**config.mk**
```make
export PLATFORM = ihp-sg13g2
export DESIGN_NAME = booth_seq_mult
export DESIGN_NICKNAME = d
export VERILOG_FILES = /design/src/rtl/booth_seq_mult.sv
export SDC_FILE = /design/constraint.sdc
export NUM_CORES = 1
export LEC_CHECK = 0
export ABC_CLOCK_PERIOD_IN_PS = 1800
export BUFFER_PORTS_ARGS = -buffer_cell sg13g2_buf_4
export CORE_MARGIN = 20
export CORE_UTILIZATION = 26
export CTS_BUF_LIST = sg13g2_buf_4 sg13g2_buf_8 sg13g2_buf_16
export DETAILED_ROUTE_END_ITERATION = 8
export MAX_ROUTING_LAYER = Metal4
export PLACE_DENSITY = 0.4
export SYNTH_ARGS = -nofsm -noshare
export SYNTH_HDL_FRONTEND = slang
export SYNTH_SLANG_ARGS = --single-unit
```
**constraint.sdc**
```tcl
create_clock -name clk -period 1.8 [get_ports clk]
set_input_delay 0.09 -clock clk [delete_from_list [all_inputs] [get_ports clk]]
set_output_delay 0.09 -clock clk [all_outputs]
set_load 0.02 [all_outputs]
```
**src/rtl/booth_seq_mult.sv**
```systemverilog
// Sequential signed Booth multiplier: one recoding step per RUN cycle, fixed latency.
// Define BOOTH_RADIX4_EN for radix-4 recoding (WIDTH/2 steps); default build is radix-2.
module booth_seq_mult #(
   parameter int WIDTH = 8
) (
   input  logic               clk,
   input  logic               rst_n,
   input  logic               start,
   input  logic [WIDTH-1:0]   a,
   input  logic [WIDTH-1:0]   b,
   output logic               busy,
   output logic               done,
   output logic [2*WIDTH-1:0] p
);

   // Two guard bits keep +/-2A on the most negative multiplicand representable.
   localparam int AW = WIDTH + 2;
   localparam int CW = $clog2(WIDTH + 1);
`ifdef BOOTH_RADIX4_EN
   localparam int STEPS = WIDTH / 2;
`else
   localparam int STEPS = WIDTH;
`endif
   localparam logic [CW-1:0] N_LOAD = CW'(STEPS);

   typedef enum logic [1:0] {
      IDLE,
      RUN,
      DONE
   } state_t;

   state_t           state_q, state_d;
   logic [WIDTH-1:0] mcand_q;
   logic [WIDTH-1:0] mplr_q;
   logic [AW-1:0]    acc_q;
   logic             qm1_q;
   logic [CW-1:0]    cnt_q;

   logic [AW-1:0]    a_ext;
   logic [AW-1:0]    sum;
   logic [AW-1:0]    acc_nx;
   logic [WIDTH-1:0] mplr_nx;
   logic             qm1_nx;

   assign a_ext = {{2{mcand_q[WIDTH-1]}}, mcand_q};

`ifdef BOOTH_RADIX4_EN
   logic [AW-1:0] a_ext2;
   assign a_ext2 = {a_ext[AW-2:0], 1'b0};

   always_comb begin
      sum     = acc_q;
      acc_nx  = acc_q;
      mplr_nx = mplr_q;
      qm1_nx  = qm1_q;
      case ({mplr_q[1:0], qm1_q})
         3'b001, 3'b010: sum = acc_q + a_ext;
         3'b011:         sum = acc_q + a_ext2;
         3'b100:         sum = acc_q - a_ext2;
         3'b101, 3'b110: sum = acc_q - a_ext;
         default:        sum = acc_q;
      endcase
      acc_nx  = {{2{sum[AW-1]}}, sum[AW-1:2]};
      mplr_nx = {sum[1:0], mplr_q[WIDTH-1:2]};
      qm1_nx  = mplr_q[1];
   end
`else
   always_comb begin
      sum     = acc_q;
      acc_nx  = acc_q;
      mplr_nx = mplr_q;
      qm1_nx  = qm1_q;
      case ({mplr_q[0], qm1_q})
         2'b01:   sum = acc_q + a_ext;
         2'b10:   sum = acc_q - a_ext;
         default: sum = acc_q;
      endcase
      acc_nx  = {sum[AW-1], sum[AW-1:1]};
      mplr_nx = {sum[0], mplr_q[WIDTH-1:1]};
      qm1_nx  = mplr_q[0];
   end
`endif

   // RUN spends one extra cycle at count zero to write p, giving N+1 cycles to DONE.
   always_comb begin
      state_d = state_q;
      case (state_q)
         IDLE:    if (start) state_d = RUN;
         RUN:     if (cnt_q == '0) state_d = DONE;
         DONE:    state_d = IDLE;
         default: state_d = IDLE;
      endcase
   end

   always_ff @(posedge clk or negedge rst_n) begin
      if (!rst_n) state_q <= IDLE;
      else        state_q <= state_d;
   end

   always_ff @(posedge clk or negedge rst_n) begin
      if (!rst_n) begin
         mcand_q <= '0;
         mplr_q  <= '0;
         acc_q   <= '0;
         qm1_q   <= 1'b0;
         cnt_q   <= '0;
         p       <= '0;
      end else begin
         case (state_q)
            IDLE: begin
               if (start) begin
                  mcand_q <= a;
                  mplr_q  <= b;
                  acc_q   <= '0;
                  qm1_q   <= 1'b0;
                  cnt_q   <= N_LOAD;
               end
            end
            RUN: begin
               if (cnt_q != '0) begin
                  acc_q  <= acc_nx;
                  mplr_q <= mplr_nx;
                  qm1_q  <= qm1_nx;
                  cnt_q  <= cnt_q - CW'(1);
               end else begin
                  p <= {acc_q[WIDTH-1:0], mplr_q};
               end
            end
            default: ;
         endcase
      end
   end

   assign busy = (state_q != IDLE);
   assign done = (state_q == DONE);

endmodule

```
* After elaboration in Yosys (flattened, before gate mapping)
Cells that the tools add are included.
** Word-level totals
- Register bits :: 49
- Bits of input ports :: 19
- Output and inout port bits :: 18
- Logic and storage cells :: 43
** Operators by class
- Add/subtract/negate cells :: 3
- Equality and inequality tests :: 7
- Mux-type cells :: 16
- Bitwise logic cells :: 1
- Reduce and logical (&&, ||, !) cells :: 9
** Operators with widths (number)
- $pmux W10 S2 :: 2
- $mux W10 :: 2
- $mux W8 :: 2
- $pmux W8 S2 :: 1
- $add A10 B10 Y10 :: 1
- $sub A10 B10 Y10 :: 1
- $mux W4 :: 2
- $pmux W4 S2 :: 1
- $ne A2 B2 Y1 const B :: 3
- $reduce_and A2 Y1 :: 3
- $eq A2 B1 Y1 const B :: 2
- $eq A2 B2 Y1 const B :: 2
- $logic_not A4 Y1 :: 1
- $mux W2 :: 2
- $pmux W2 S2 :: 1
- $reduce_bool A2 Y1 :: 2
- $reduce_bool A4 Y1 :: 1
- $sub A4 B1 Y4 const B :: 1
- $reduce_and A3 Y1 :: 1
- $logic_not A2 Y1 :: 1
- $mux W1 :: 2
- $pmux W1 S2 :: 1
- $not A1 Y1 :: 1

* Longest topological paths before layout
Gate-level depths: netlist (run 1).
- Word-level depth :: 4
- Mapped depth :: 11

* Worst setup path before layout (run 1)
No wires, ideal clock.
- Path kind :: reg2reg
- Start :: register mcand_q[0]
- End :: register acc_q[6]
- Setup time :: 0.131 ns
- Arrival :: 1.570 ns
- Setup slack :: 0.099 ns
- Cell stages (with the launch flop) :: 12
- Buffers on the path :: 1
- Period minus slack after synthesis :: 1.701 ns
- Cells stage by stage :: dfrbpq_1 -> buf_16 -> or4_1 -> nor3_1 -> nor2_1 -> xor2_1 -> a21oi_1 -> a21o_1 -> or2_2 -> a221oi_1 -> or4_1 -> nand4_1
** Between the ends
- Word-level cells in the longest chain between the ends :: 4
- Elaborated cells on any way between the ends :: 5
** RTL lines
- start, declared :: RTL line 33 : logic [WIDTH-1:0] mcand_q;
- start signal, assigned :: RTL line 102 : mcand_q <= '0;
- start signal, assigned :: RTL line 112 : mcand_q <= a;
- $sub A10 B10 Y10 / $add A10 B10 Y10 (equally long branches) :: RTL line 75, 74
- $pmux W10 S2 (*) :: RTL line 73 : case ({mplr_q[0], qm1_q})
- $mux W10 (*) :: RTL line 120 : if (cnt_q != '0) begin
- $pmux W10 S2 (*) :: RTL line 109 : case (state_q)
- end signal, assigned :: RTL line 121 : acc_q <= acc_nx;
- end, declared :: RTL line 35 : logic [AW-1:0] acc_q;
Mark *: on every way between the ends. The rest lies on a longest branch, timed or not. The select of a mux whose other input is x is not followed.
A chain may end at the register's enable or synchronous reset.

* Final worst setup path (run 1)
- Start :: register qm1_q
- End :: register acc_q[6]
** Between the ends
- Word-level cells in the longest chain between the ends :: 4
- Elaborated cells on any way between the ends :: 5
** RTL lines
- start, declared :: RTL line 36 : logic qm1_q;
- start signal, assigned :: RTL line 123 : qm1_q <= qm1_nx;
- $eq A2 B2 Y1 / $eq A2 B1 Y1 (equally long branches) :: RTL line 73
- $pmux W10 S2 (*) :: RTL line 73
- $mux W10 (*) :: RTL line 120
- $pmux W10 S2 (*) :: RTL line 109
Marked as above.

==> impl_metrics.tcl, run 1 <==
set metrics [dict create \
    maximum_number_of_pins_on_one_net_before_global_route_repair 9 \
    worst-endpoint-required_ns 1.92 \
    fin_crit_sh 0.998 \
    vias_per_cell 6.11 \
    yosys_register_bits 48 \
    num_tap_cells 0 \
    numCtsBuffers 9 \
    globalRoute.totalOverflow 0 \
    placementRows 35 \
    timing.final.crit_period_ns 1.80 \
    syn_avg_cell_area_um2 16.7 \
    timing_max_transition_violations_final 0 \
    slew-limit-headroom 0.896 \
    first_global_vias 2438 \
    primary_ff_master_synth "sg13g2_dfrbpq_1" \
    dr_total_vias 2311 \
    synth_area_leaders "sg13g2_dfrbpq_1, sg13g2_mux2_1, sg13g2_o21ai_1" \
    drt-wirelength-per-cell_um 26.6 \
    synthMostInstantiatedCell "sg13g2_dfrbpq_1" \
    synthDistinctLibCells 34 \
    clk_root_buffer_cell "sg13g2_buf_4" \
    fanout_violations 0 \
    initial_antenna_violation_count 0 \
    syn-cell-area_um2 4970 \
    fraction_of_final_layout_cells_with_drive_strength_greater_than_1 0.185 \
    final.fill_count 1227 \
    cap_violations 0 \
    crit_path_cell_trace "nand2b_2 > nand2_1 > nand3_1 > a221oi_1 > o21ai_1 > a21o_1 > or2_2 > a221oi_1 > buf_1 > nand3_1 > nand4_1" \
    ctsHoldBuffers 0 \
    synth.largest_area_cell "sg13g2_dfrbpq_1" \
    routabilityCongestion 0.580 \
    clk_transition_reported_paths_ns 0.05 \
    h-tree-depth 3 \
    timing.critical_path.slowest_cell_delay_ns 0.24 \
    worst_pin_slew_ns 0.260 \
    finalSetupViolations 0 \
    core_area_um2 18200 \
    multi_input_area_um2 2350 \
    io_buffer_count 36 \
    worst_path_max_delay_cell "sg13g2_a221oi_1" \
    floorplan.die.height_um 178 \
    areaGrowthSynthToFinish_pct 17.3 \
    dpl_worst_slack_ns -0.0275 \
    post_synth_most_frequent_cells "sg13g2_dfrbpq_1, sg13g2_o21ai_1, sg13g2_nand2_1" \
    groute.usage.overall 0.0621 \
    kind_of_end_point_of_the_critical_path "flop" \
    drt_iter0_markers 71 \
    final_net_count 399 \
    synth-warning-count 1 \
    startpoint_type "flop" \
    io_pins 37 \
    grt_first_pass_wirelength_mm 15.9 \
    grt_setup_unrepaired "true" \
    drt.antenna.violating_nets 0 \
    clock-sinks 48 \
    synth_top_area_share 0.473 \
    critical-path-top-delay-family "compound AO/OA/AOI/OAI gates" \
    die_wd_um 178 \
    worst_ep_arrival_time_ns 1.92 \
    synth_nets 316 \
    fmax_mhz 557 \
    remaining_drc_errors 0 \
    area.sequential_um2 2360 \
    worst_skew_pair.late_latency_ns 0.24 \
    status "finished clean" \
    die_area_um2 31800 \
    floorplan.initialDensity 0.273 \
    ys_seq_area_frac 0.473 \
    critPathBufInv 1 \
    critPathMaxFanout 4 \
    num_antenna_cells 0 \
    worstHoldPathType "input pin to flop" \
    cts_max_path_buffers 2 \
    finalWorstSetupSlack_ns 0.00308 \
    drt-total-wl_mm 10.1 \
    synthesis.instances 297 \
    placedInstanceArea_um2 5560 \
    clock_skew_ns 0.00658 \
    worst-setup-path-type "flop to flop" \
    drt_first_pass_iters 4 \
    cts_tree "built" \
    hpwlAfterDp_mm 7.81 \
    final-hold-violation-count 0 \
    post_route_standard_cell_area_excluding_fillers_um2 5830 \
]
==> per-layer routing <==
layer	GRT usage	routed length, um	vias to the layer above
Metal1	-	-	1227
Metal5	-	0	-
Metal2	0.105	5250	1057
Metal3	0.0768	4720	27
Metal4	0	93	0
==> worst reg2reg max path: cells and delay by family (launching register included) <==
kind / cells / stage delay (ns)
AO/OA/AOI/OAI: 4 / 0.76
AND/OR/NAND/NOR: 6 / 0.58
buffers and inverters: 1 / 0.13
flip-flops: 1 / 0.21
==> area by class of cell <==
type / instances / share of cell area
clock buffers: 9 / 0.0224
inverters: 15 / 0.0143
multi-input cells: 219 / 0.403
flip-flops and latches: 48 / 0.405
repair buffers: 87 / 0.155
==> layout by cell type (no fill, tap or decap), types with 2 or more instances in the layout <==
cell type / count
sg13g2_xor2_1: 8
sg13g2_nor2b_2: 2
sg13g2_and3_1: 2
sg13g2_nand2b_1: 7
sg13g2_nor2_1: 15
sg13g2_or4_1: 3
sg13g2_a22oi_1: 8
sg13g2_nor2_2: 2
sg13g2_nor3_1: 4
sg13g2_xnor2_1: 7
sg13g2_nand3_1: 8
sg13g2_nor2b_1: 6
sg13g2_or2_1: 6
sg13g2_buf_1: 47
sg13g2_nand2_1: 33
sg13g2_o21ai_1: 35
sg13g2_and4_1: 2
sg13g2_mux2_1: 23
sg13g2_buf_2: 3
sg13g2_dfrbpq_2: 5
sg13g2_and2_1: 11
sg13g2_a21o_1: 2
sg13g2_inv_1: 14
sg13g2_dfrbpq_1: 43
sg13g2_buf_4: 46
sg13g2_a221oi_1: 4
sg13g2_a21oi_2: 2
sg13g2_nor3_2: 4
sg13g2_a21oi_1: 18
==> logic make-up (layout without fill, tap and decap cells) <==
group	count (synthesis)	count (layout)	synth area share
buffers and inverters	30	111	0.0620
and+or+nand+nor	111	111	0.198
AOI/OAI and AO/OA	70	70	0.139
muxes	23	23	0.0839
DFF	48	48	0.473
xor gates and xnor gates	15	15	0.0438
==> per-stage QoR <==
stage / hold WS [ns] / utilization / setup TNS (ns) / cells
floorplan: 0.187 / - / 0 / 297
global placement: 0.277 / 0.305 / -0.0456 / 358
detailed placement: 0.282 / 0.305 / -0.0275 / 358
CTS: 0.0236 / 0.312 / 0 / 367
global route: 0.00575 / 0.320 / -0.244 / 378
finish: 0.0387 / 0.320 / 0 / 378
==> path summary, 6_finish.rpt <==
kind / cells past startpoint / from / slack, ns / end
worst max-delay path: 11 / qm1_q$_DFFE_PN0P_ / 0.003 / acc_q[6]$_DFFE_PN0P_
worst min-delay path: 2 / a[4] / 0.04 / mcand_q[4]$_DFFE_PN0P_
worst max register to register: 11 / qm1_q$_DFFE_PN0P_ / 0.003 / acc_q[6]$_DFFE_PN0P_
worst min register to register: 2 / p[0]$_DFFE_PN0P_ / 0.29 / p[0]$_DFFE_PN0P_
max in group asynchronous: 3 / rst_n / 1.18 / mplr_q[5]$_DFFE_PN0P_
min in group asynchronous: 1 / rst_n / 0.05 / cnt_q[3]$_DFFE_PN0P_
==> what timing repair did <==
| item | 4_1_cts | 5_1_grt |
|---|---|---|
| resized for setup | 1 | 15 |
| setup buffers | 0 | 12 |
| setup endpoints to repair | 1 | 5 |
| gates cloned | 0 | 0 |
| pin swaps | 4 | 16 |
==> registers in the layout (all words and copies together), names as in the netlist <==
signal / count
mplr_q: 8
acc_q: 9
state_q: 2
p: 16
cnt_q: 4
mcand_q: 8
qm1_q: 1
Power of run 1 is left out: the tool's default activity adds up to more than one toggle a clock period on the data nets, which glitch-free logic cannot reach.
==> run 2: changes to the inputs <==
--- a/config.mk
+++ b/config.mk
@@ -7,12 +7,14 @@
 export LEC_CHECK = 0
 export ABC_CLOCK_PERIOD_IN_PS = 1800
 export BUFFER_PORTS_ARGS = -buffer_cell sg13g2_buf_4
+export CELL_PAD_IN_SITES_DETAIL_PLACEMENT = 0
+export CELL_PAD_IN_SITES_GLOBAL_PLACEMENT = 1
 export CORE_MARGIN = 20
 export CORE_UTILIZATION = 26
 export CTS_BUF_LIST = sg13g2_buf_4 sg13g2_buf_8 sg13g2_buf_16
 export DETAILED_ROUTE_END_ITERATION = 8
 export MAX_ROUTING_LAYER = Metal4
-export PLACE_DENSITY = 0.4
+export PLACE_DENSITY = 0.48
 export SYNTH_ARGS = -nofsm -noshare
 export SYNTH_HDL_FRONTEND = slang
 export SYNTH_SLANG_ARGS = --single-unit
==> run 2 against run 1 <==
- setup slack better by 0.018 ns
- final cell count is 1.9% higher
- final area rose by 1.1%
- via count fell by 1.5%
- hold slack got worse by 0.0038 ns
- first-iteration DRC count down 14%
- flip-flop and latch count unchanged
- global-route usage rose by 0.14 points
- wire length rose by 2.2%
- die area is the same
- critical path depth unchanged
==> impl_metrics.tcl, run 2 (synthesized netlist as in run 1, its figures left out) <==
set metrics [dict create \
    clock_skew_ns 0.00937 \
    grt_first_pass_wirelength_mm 16.2 \
    crit-reg2reg-launch "mplr_q[0]$_DFFE_PN0P_" \
    min_delay_path_depth 2 \
    startpoint_type "flop" \
    dr_total_vias 2277 \
    timing.hold.worst_endpoint "mcand_q[5]$_DFFE_PN0P_" \
    largest_reg_flops 16 \
    worstReg2RegEnd "acc_q[6]$_DFFE_PN0P_" \
    grt_setup_unrepaired "true" \
    io_buffer_count 36 \
    fin_crit_sh 0.988 \
    clock-sinks 48 \
    core_area_um2 18200 \
    placementRows 35 \
    clk_root_buffer_cell "sg13g2_buf_4" \
    num_antenna_cells 0 \
    worst-endpoint-required_ns 1.92 \
    floorplan.die.height_um 178 \
    fanout_violations 0 \
    reg2reg_setup_slack_ns 0.02 \
    status "finished clean" \
    routabilityCongestion 0.580 \
    layout_common_cells "sg13g2_buf_1, sg13g2_buf_4, sg13g2_dfrbpq_1" \
    cts_max_path_buffers 2 \
    areaGrowthSynthToFinish_pct 18.6 \
    timing_max_transition_violations_final 0 \
    remaining_drc_errors 0 \
    hpwlAfterDp_mm 8.13 \
    worst_ep_arrival_time_ns 1.90 \
    h-tree-depth 3 \
    vias_per_cell 5.91 \
    drt-wirelength-per-cell_um 26.7 \
    num_tap_cells 0 \
    fraction_of_final_layout_cells_with_drive_strength_greater_than_1 0.179 \
    worstHoldPathType "input pin to flop" \
    kind_of_end_point_of_the_critical_path "flop" \
    timing.hold.worst.start "a[5]" \
    cap_violations 0 \
    clk_transition_reported_paths_ns 0.06 \
    floorplan.initialDensity 0.273 \
    ctsHoldBuffers 0 \
    slew-limit-headroom 0.899 \
    maximum_number_of_pins_on_one_net_before_global_route_repair 9 \
    die_area_um2 31800 \
    fmax_mhz 562 \
    drt.antenna.violating_nets 0 \
    most_common_library_cell_in_the_layout_ignoring_fill_and_taps "sg13g2_buf_1" \
    groute.usage.overall 0.0635 \
    numCtsBuffers 9 \
    largest_register "p" \
    finalSetupViolations 0 \
    first_global_vias 2425 \
    drt_iter0_markers 61 \
    final-hold-violation-count 0 \
    io_pins 37 \
    timing.final.crit_period_ns 1.78 \
    critPathMaxFanout 5 \
    globalRoute.totalOverflow 0 \
    die_wd_um 178 \
    final_net_count 406 \
    worst-setup-path-type "flop to flop" \
    drt_first_pass_iters 4 \
    initial_antenna_violation_count 0 \
    cts_tree "built" \
    largestRegisters "p (16), acc_q (9)" \
    r2r_cells 11 \
    worst_skew_pair.late_latency_ns 0.24 \
    drt-total-wl_mm 10.3 \
    worst_pin_slew_ns 0.253 \
    totalNegativeSetupSlack_ns 0 \
]
## run 2: changes by cell type in the layout (fill, tap and decap cells not counted), moves of 2 or more
| cell | delta |
|---|---|
| sg13g2_buf_1 | +4 |
| sg13g2_buf_2 | +2 |
| sg13g2_buf_8 | +2 |
| sg13g2_nor3_1 | +2 |
| sg13g2_nor3_2 | -2 |
## run 2: critical path, stage by stage, from the launching register on
cell and delay (ns):
sg13g2_dfrbpq_2 0.21, sg13g2_nor2b_2 0.20, sg13g2_a21oi_2 0.06, sg13g2_a22oi_1 0.13, sg13g2_a221oi_1 0.14, sg13g2_or2_1 0.15
sg13g2_a221oi_1 0.21, sg13g2_o21ai_1 0.11, sg13g2_a221oi_1 0.21, sg13g2_buf_1 0.12, sg13g2_nand3_1 0.09, sg13g2_nand4_1 0.05
## run 2: per-layer routing
| layer | share of wire | wire length (um) | track usage |
|---|---|---|---|
| Metal2 | 0.52 | 5400 | 0.107 |
| Metal3 | 0.47 | 4880 | 0.0791 |
| Metal4 | 0.00068 | 7 | 0 |
| Metal5 | 0 | 0 | - |
## run 2: worst max-delay path by stage
stage                           start                    to  slack [ns]  cells after the start
2_1_floorplan  mcand_q[0]$_DFFE_PN0P_  acc_q[6]$_DFFE_PN0P_         0.1                     11
3_3_place_gp   mcand_q[1]$_DFFE_PN0P_  acc_q[6]$_DFFE_PN0P_       -0.04                     10
3_5_place_dp   mcand_q[1]$_DFFE_PN0P_  acc_q[6]$_DFFE_PN0P_       -0.03                     10
4_1_cts        mcand_q[0]$_DFFE_PN0P_  acc_q[6]$_DFFE_PN0P_       0.003                     11
5_1_grt         mplr_q[0]$_DFFE_PN0P_  acc_q[6]$_DFFE_PN0P_       -0.11                     11
6_report        mplr_q[0]$_DFFE_PN0P_  acc_q[6]$_DFFE_PN0P_        0.02                     11
## run 2: cell type report
type	count	area, um2
timing repair buffer	94	985
fill	1241	12300
multi-input combinational	219	2340
sequential	48	2360
clock buffer	9	131
inverter	15	83.5
## run 2: what timing repair did
item | 4_1_cts | 5_1_grt
setup buffers | 1 | 10
resized for setup | 0 | 12
pin swaps | 0 | 17
endpoints found under the hold margin | 0 | 0
setup endpoints to repair | 1 | 5
## run 2: through the flow
| stage | hold WS, ns | std cells | setup WS, ns | utilization | instance area, um2 |
|---|---|---|---|---|---|
| after floorplan | 0.187 | 297 | 0.0986 | - | 4970 |
| after global placement | 0.278 | 365 | -0.0413 | 0.309 | 5630 |
| after detailed placement | 0.279 | 365 | -0.0303 | 0.309 | 5630 |
| after CTS | 0.0180 | 375 | 0.00302 | 0.317 | 5770 |
| final | 0.0350 | 385 | 0.0215 | 0.323 | 5890 |
| after global routing | 0.00234 | 385 | -0.110 | 0.323 | 5890 |
Power of run 2 is left out for the same reason.
==> run 3: changes to the inputs <==
--- a/config.mk
+++ b/config.mk
@@ -9,12 +9,14 @@
 export BUFFER_PORTS_ARGS = -buffer_cell sg13g2_buf_4
 export CELL_PAD_IN_SITES_DETAIL_PLACEMENT = 0
 export CELL_PAD_IN_SITES_GLOBAL_PLACEMENT = 1
+export CORE_ASPECT_RATIO = 0.75
 export CORE_MARGIN = 20
 export CORE_UTILIZATION = 26
 export CTS_BUF_LIST = sg13g2_buf_4 sg13g2_buf_8 sg13g2_buf_16
 export DETAILED_ROUTE_END_ITERATION = 8
 export MAX_ROUTING_LAYER = Metal4
-export PLACE_DENSITY = 0.48
+export PLACE_DENSITY_LB_ADDON = 0.1
+export SLEW_MARGIN = 10
 export SYNTH_ARGS = -nofsm -noshare
 export SYNTH_HDL_FRONTEND = slang
 export SYNTH_SLANG_ARGS = --single-unit
==> run 3 against run 2 <==
- setup slack better by 0.036 ns
- sequential share of layout area hardly changed
- die area is 0.36% higher
- wire length is 1.6% higher
- clock-buffer cell count stayed put
- utilization is 0.30 points higher
- non-clock buffer count is 7 lower
- global-route usage hardly changed
- final cell count is 1.8% lower
==> impl_metrics.tcl, run 3 (synthesized netlist as in run 1, its figures left out) <==
set metrics [dict create \
    num_antenna_cells 0 \
    finalSetupViolations 0 \
    layout_common_cells "sg13g2_buf_1, sg13g2_dfrbpq_1, sg13g2_buf_4" \
    grt_first_pass_wirelength_mm 16.1 \
    globalRoute.totalOverflow 0 \
    clk_transition_reported_paths_ns 0.03 \
    worst_pin_slew_ns 0.295 \
    numCtsBuffers 9 \
    worst-endpoint-required_ns 1.85 \
    final_net_count 399 \
    dr_total_vias 2269 \
    io_pins 37 \
    drt_iter0_markers 73 \
    placedInstanceArea_um2 5570 \
    drt-wirelength-per-cell_um 27.7 \
    grt_setup_unrepaired "true" \
    fin_crit_sh 0.968 \
    worst-setup-path-type "flop to flop" \
    drt-total-wl_mm 10.5 \
    clock-sinks 48 \
    drt_first_pass_iters 4 \
    worstHoldPathType "input pin to flop" \
    placementRows 30 \
    post_route_standard_cell_area_excluding_fillers_um2 5900 \
    fanout_violations 0 \
    remaining_drc_errors 0 \
    fmax_mhz 574 \
    io_buffer_count 36 \
    first_global_vias 2414 \
    crit_start "mcand_q[0]$_DFFE_PN0P_" \
    routabilityCongestion 0.579 \
    final-hold-violation-count 0 \
    clock_skew_ns 0.00399 \
    cts_tree "built" \
    initial_antenna_violation_count 0 \
    ctsHoldBuffers 0 \
    floorplan.die.height_um 160 \
    clk_root_buffer_cell "sg13g2_buf_8" \
    largestRegisters "p (16), acc_q (9)" \
    die_wd_um 200 \
    drt.antenna.violating_nets 0 \
    groute.usage.overall 0.0632 \
    cts_max_path_buffers 2 \
    most_common_library_cell_in_the_layout_ignoring_fill_and_taps "sg13g2_buf_1" \
    timing.final.crit_period_ns 1.74 \
    slew-limit-headroom 0.882 \
    h-tree-depth 3 \
    worst_ep_arrival_time_ns 1.79 \
    hpwlAfterDp_mm 8.28 \
    crit-reg2reg-launch "mcand_q[0]$_DFFE_PN0P_" \
    core_area_um2 18100 \
    totalNegativeSetupSlack_ns 0 \
    kind_of_end_point_of_the_critical_path "flop" \
    floorplan.initialDensity 0.275 \
    timing_max_transition_violations_final 0 \
    whs_ns 0.100 \
    timing.hold.worst.start "a[4]" \
    die_area_um2 31900 \
    postLayoutCoreUtil 0.326 \
    status "finished clean" \
    vias_per_cell 6.00 \
    startpoint_type "flop" \
    areaGrowthSynthToFinish_pct 18.6 \
    largest_reg_flops 16 \
    critPathMaxFanout 7 \
    fraction_of_final_layout_cells_with_drive_strength_greater_than_1 0.167 \
    largest_register "p" \
    worst_skew_pair.late_latency_ns 0.18 \
    maximum_number_of_pins_on_one_net_before_global_route_repair 9 \
    num_tap_cells 0 \
    cap_violations 0 \
]
==> run 3: timing repair <==
action,in CTS,in global routing
endpoints found under the setup margin,1,4
setup buffers,0,10
gates resized for setup,1,10
pin swaps,1,15
==> run 3: final timing paths <==
check	depth (start not counted)	end	slack [ns]
max	10	acc_q[6]$_DFFE_PN0P_	0.06
min	2	mcand_q[4]$_DFFE_PN0P_	0.10
max reg2reg	10	acc_q[6]$_DFFE_PN0P_	0.06
min reg2reg	2	p[14]$_DFFE_PN0P_	0.29
max in group asynchronous	3	cnt_q[3]$_DFFE_PN0P_	1.12
min in group asynchronous	1	acc_q[2]$_DFFE_PN0P_	0.11
==> run 3: layout make-up <==
cell class / instances / area (um2)
fillers: 1210 / 12200
multi-input cells: 219 / 2330
repair buffers: 87 / 911
flip-flops and latches: 48 / 2360
inverters: 15 / 83.5
clock buffers: 9 / 212
==> run 3: metal layers <==
| metal | vias up | routed length [um] | track usage |
|---|---|---|---|
| Metal5 | - | 0 | - |
| Metal4 | 0 | 77 | 0 |
| Metal3 | 13 | 5250 | 0.0861 |
| Metal2 | 1027 | 5130 | 0.0976 |
| Metal1 | 1229 | - | - |
==> run 3: worst max-delay path: stages (launching register included) <==
cell	delay [ns]
sg13g2_dfrbpq_2	0.21
sg13g2_or4_1	0.25
sg13g2_nor3_2	0.13
sg13g2_nor2_2	0.06
sg13g2_xor2_1	0.14
sg13g2_a21oi_1	0.09
sg13g2_a21o_1	0.15
sg13g2_or2_2	0.16
sg13g2_a221oi_1	0.22
sg13g2_or4_1	0.15
sg13g2_nand4_1	0.07
==> run 3: through the flow <==
| step | instances | worst slack, ns |
|---|---|---|
| 2_1_floorplan | 297 | 0.0986 |
| 3_3_place_gp | 359 | -0.00992 |
| 3_5_place_dp | 359 | -0.00893 |
| 4_1_cts | 368 | 0.000764 |
| 5_1_grt | 378 | -0.0697 |
| 6_report | 378 | 0.0576 |
Power of run 3 is left out for the same reason.
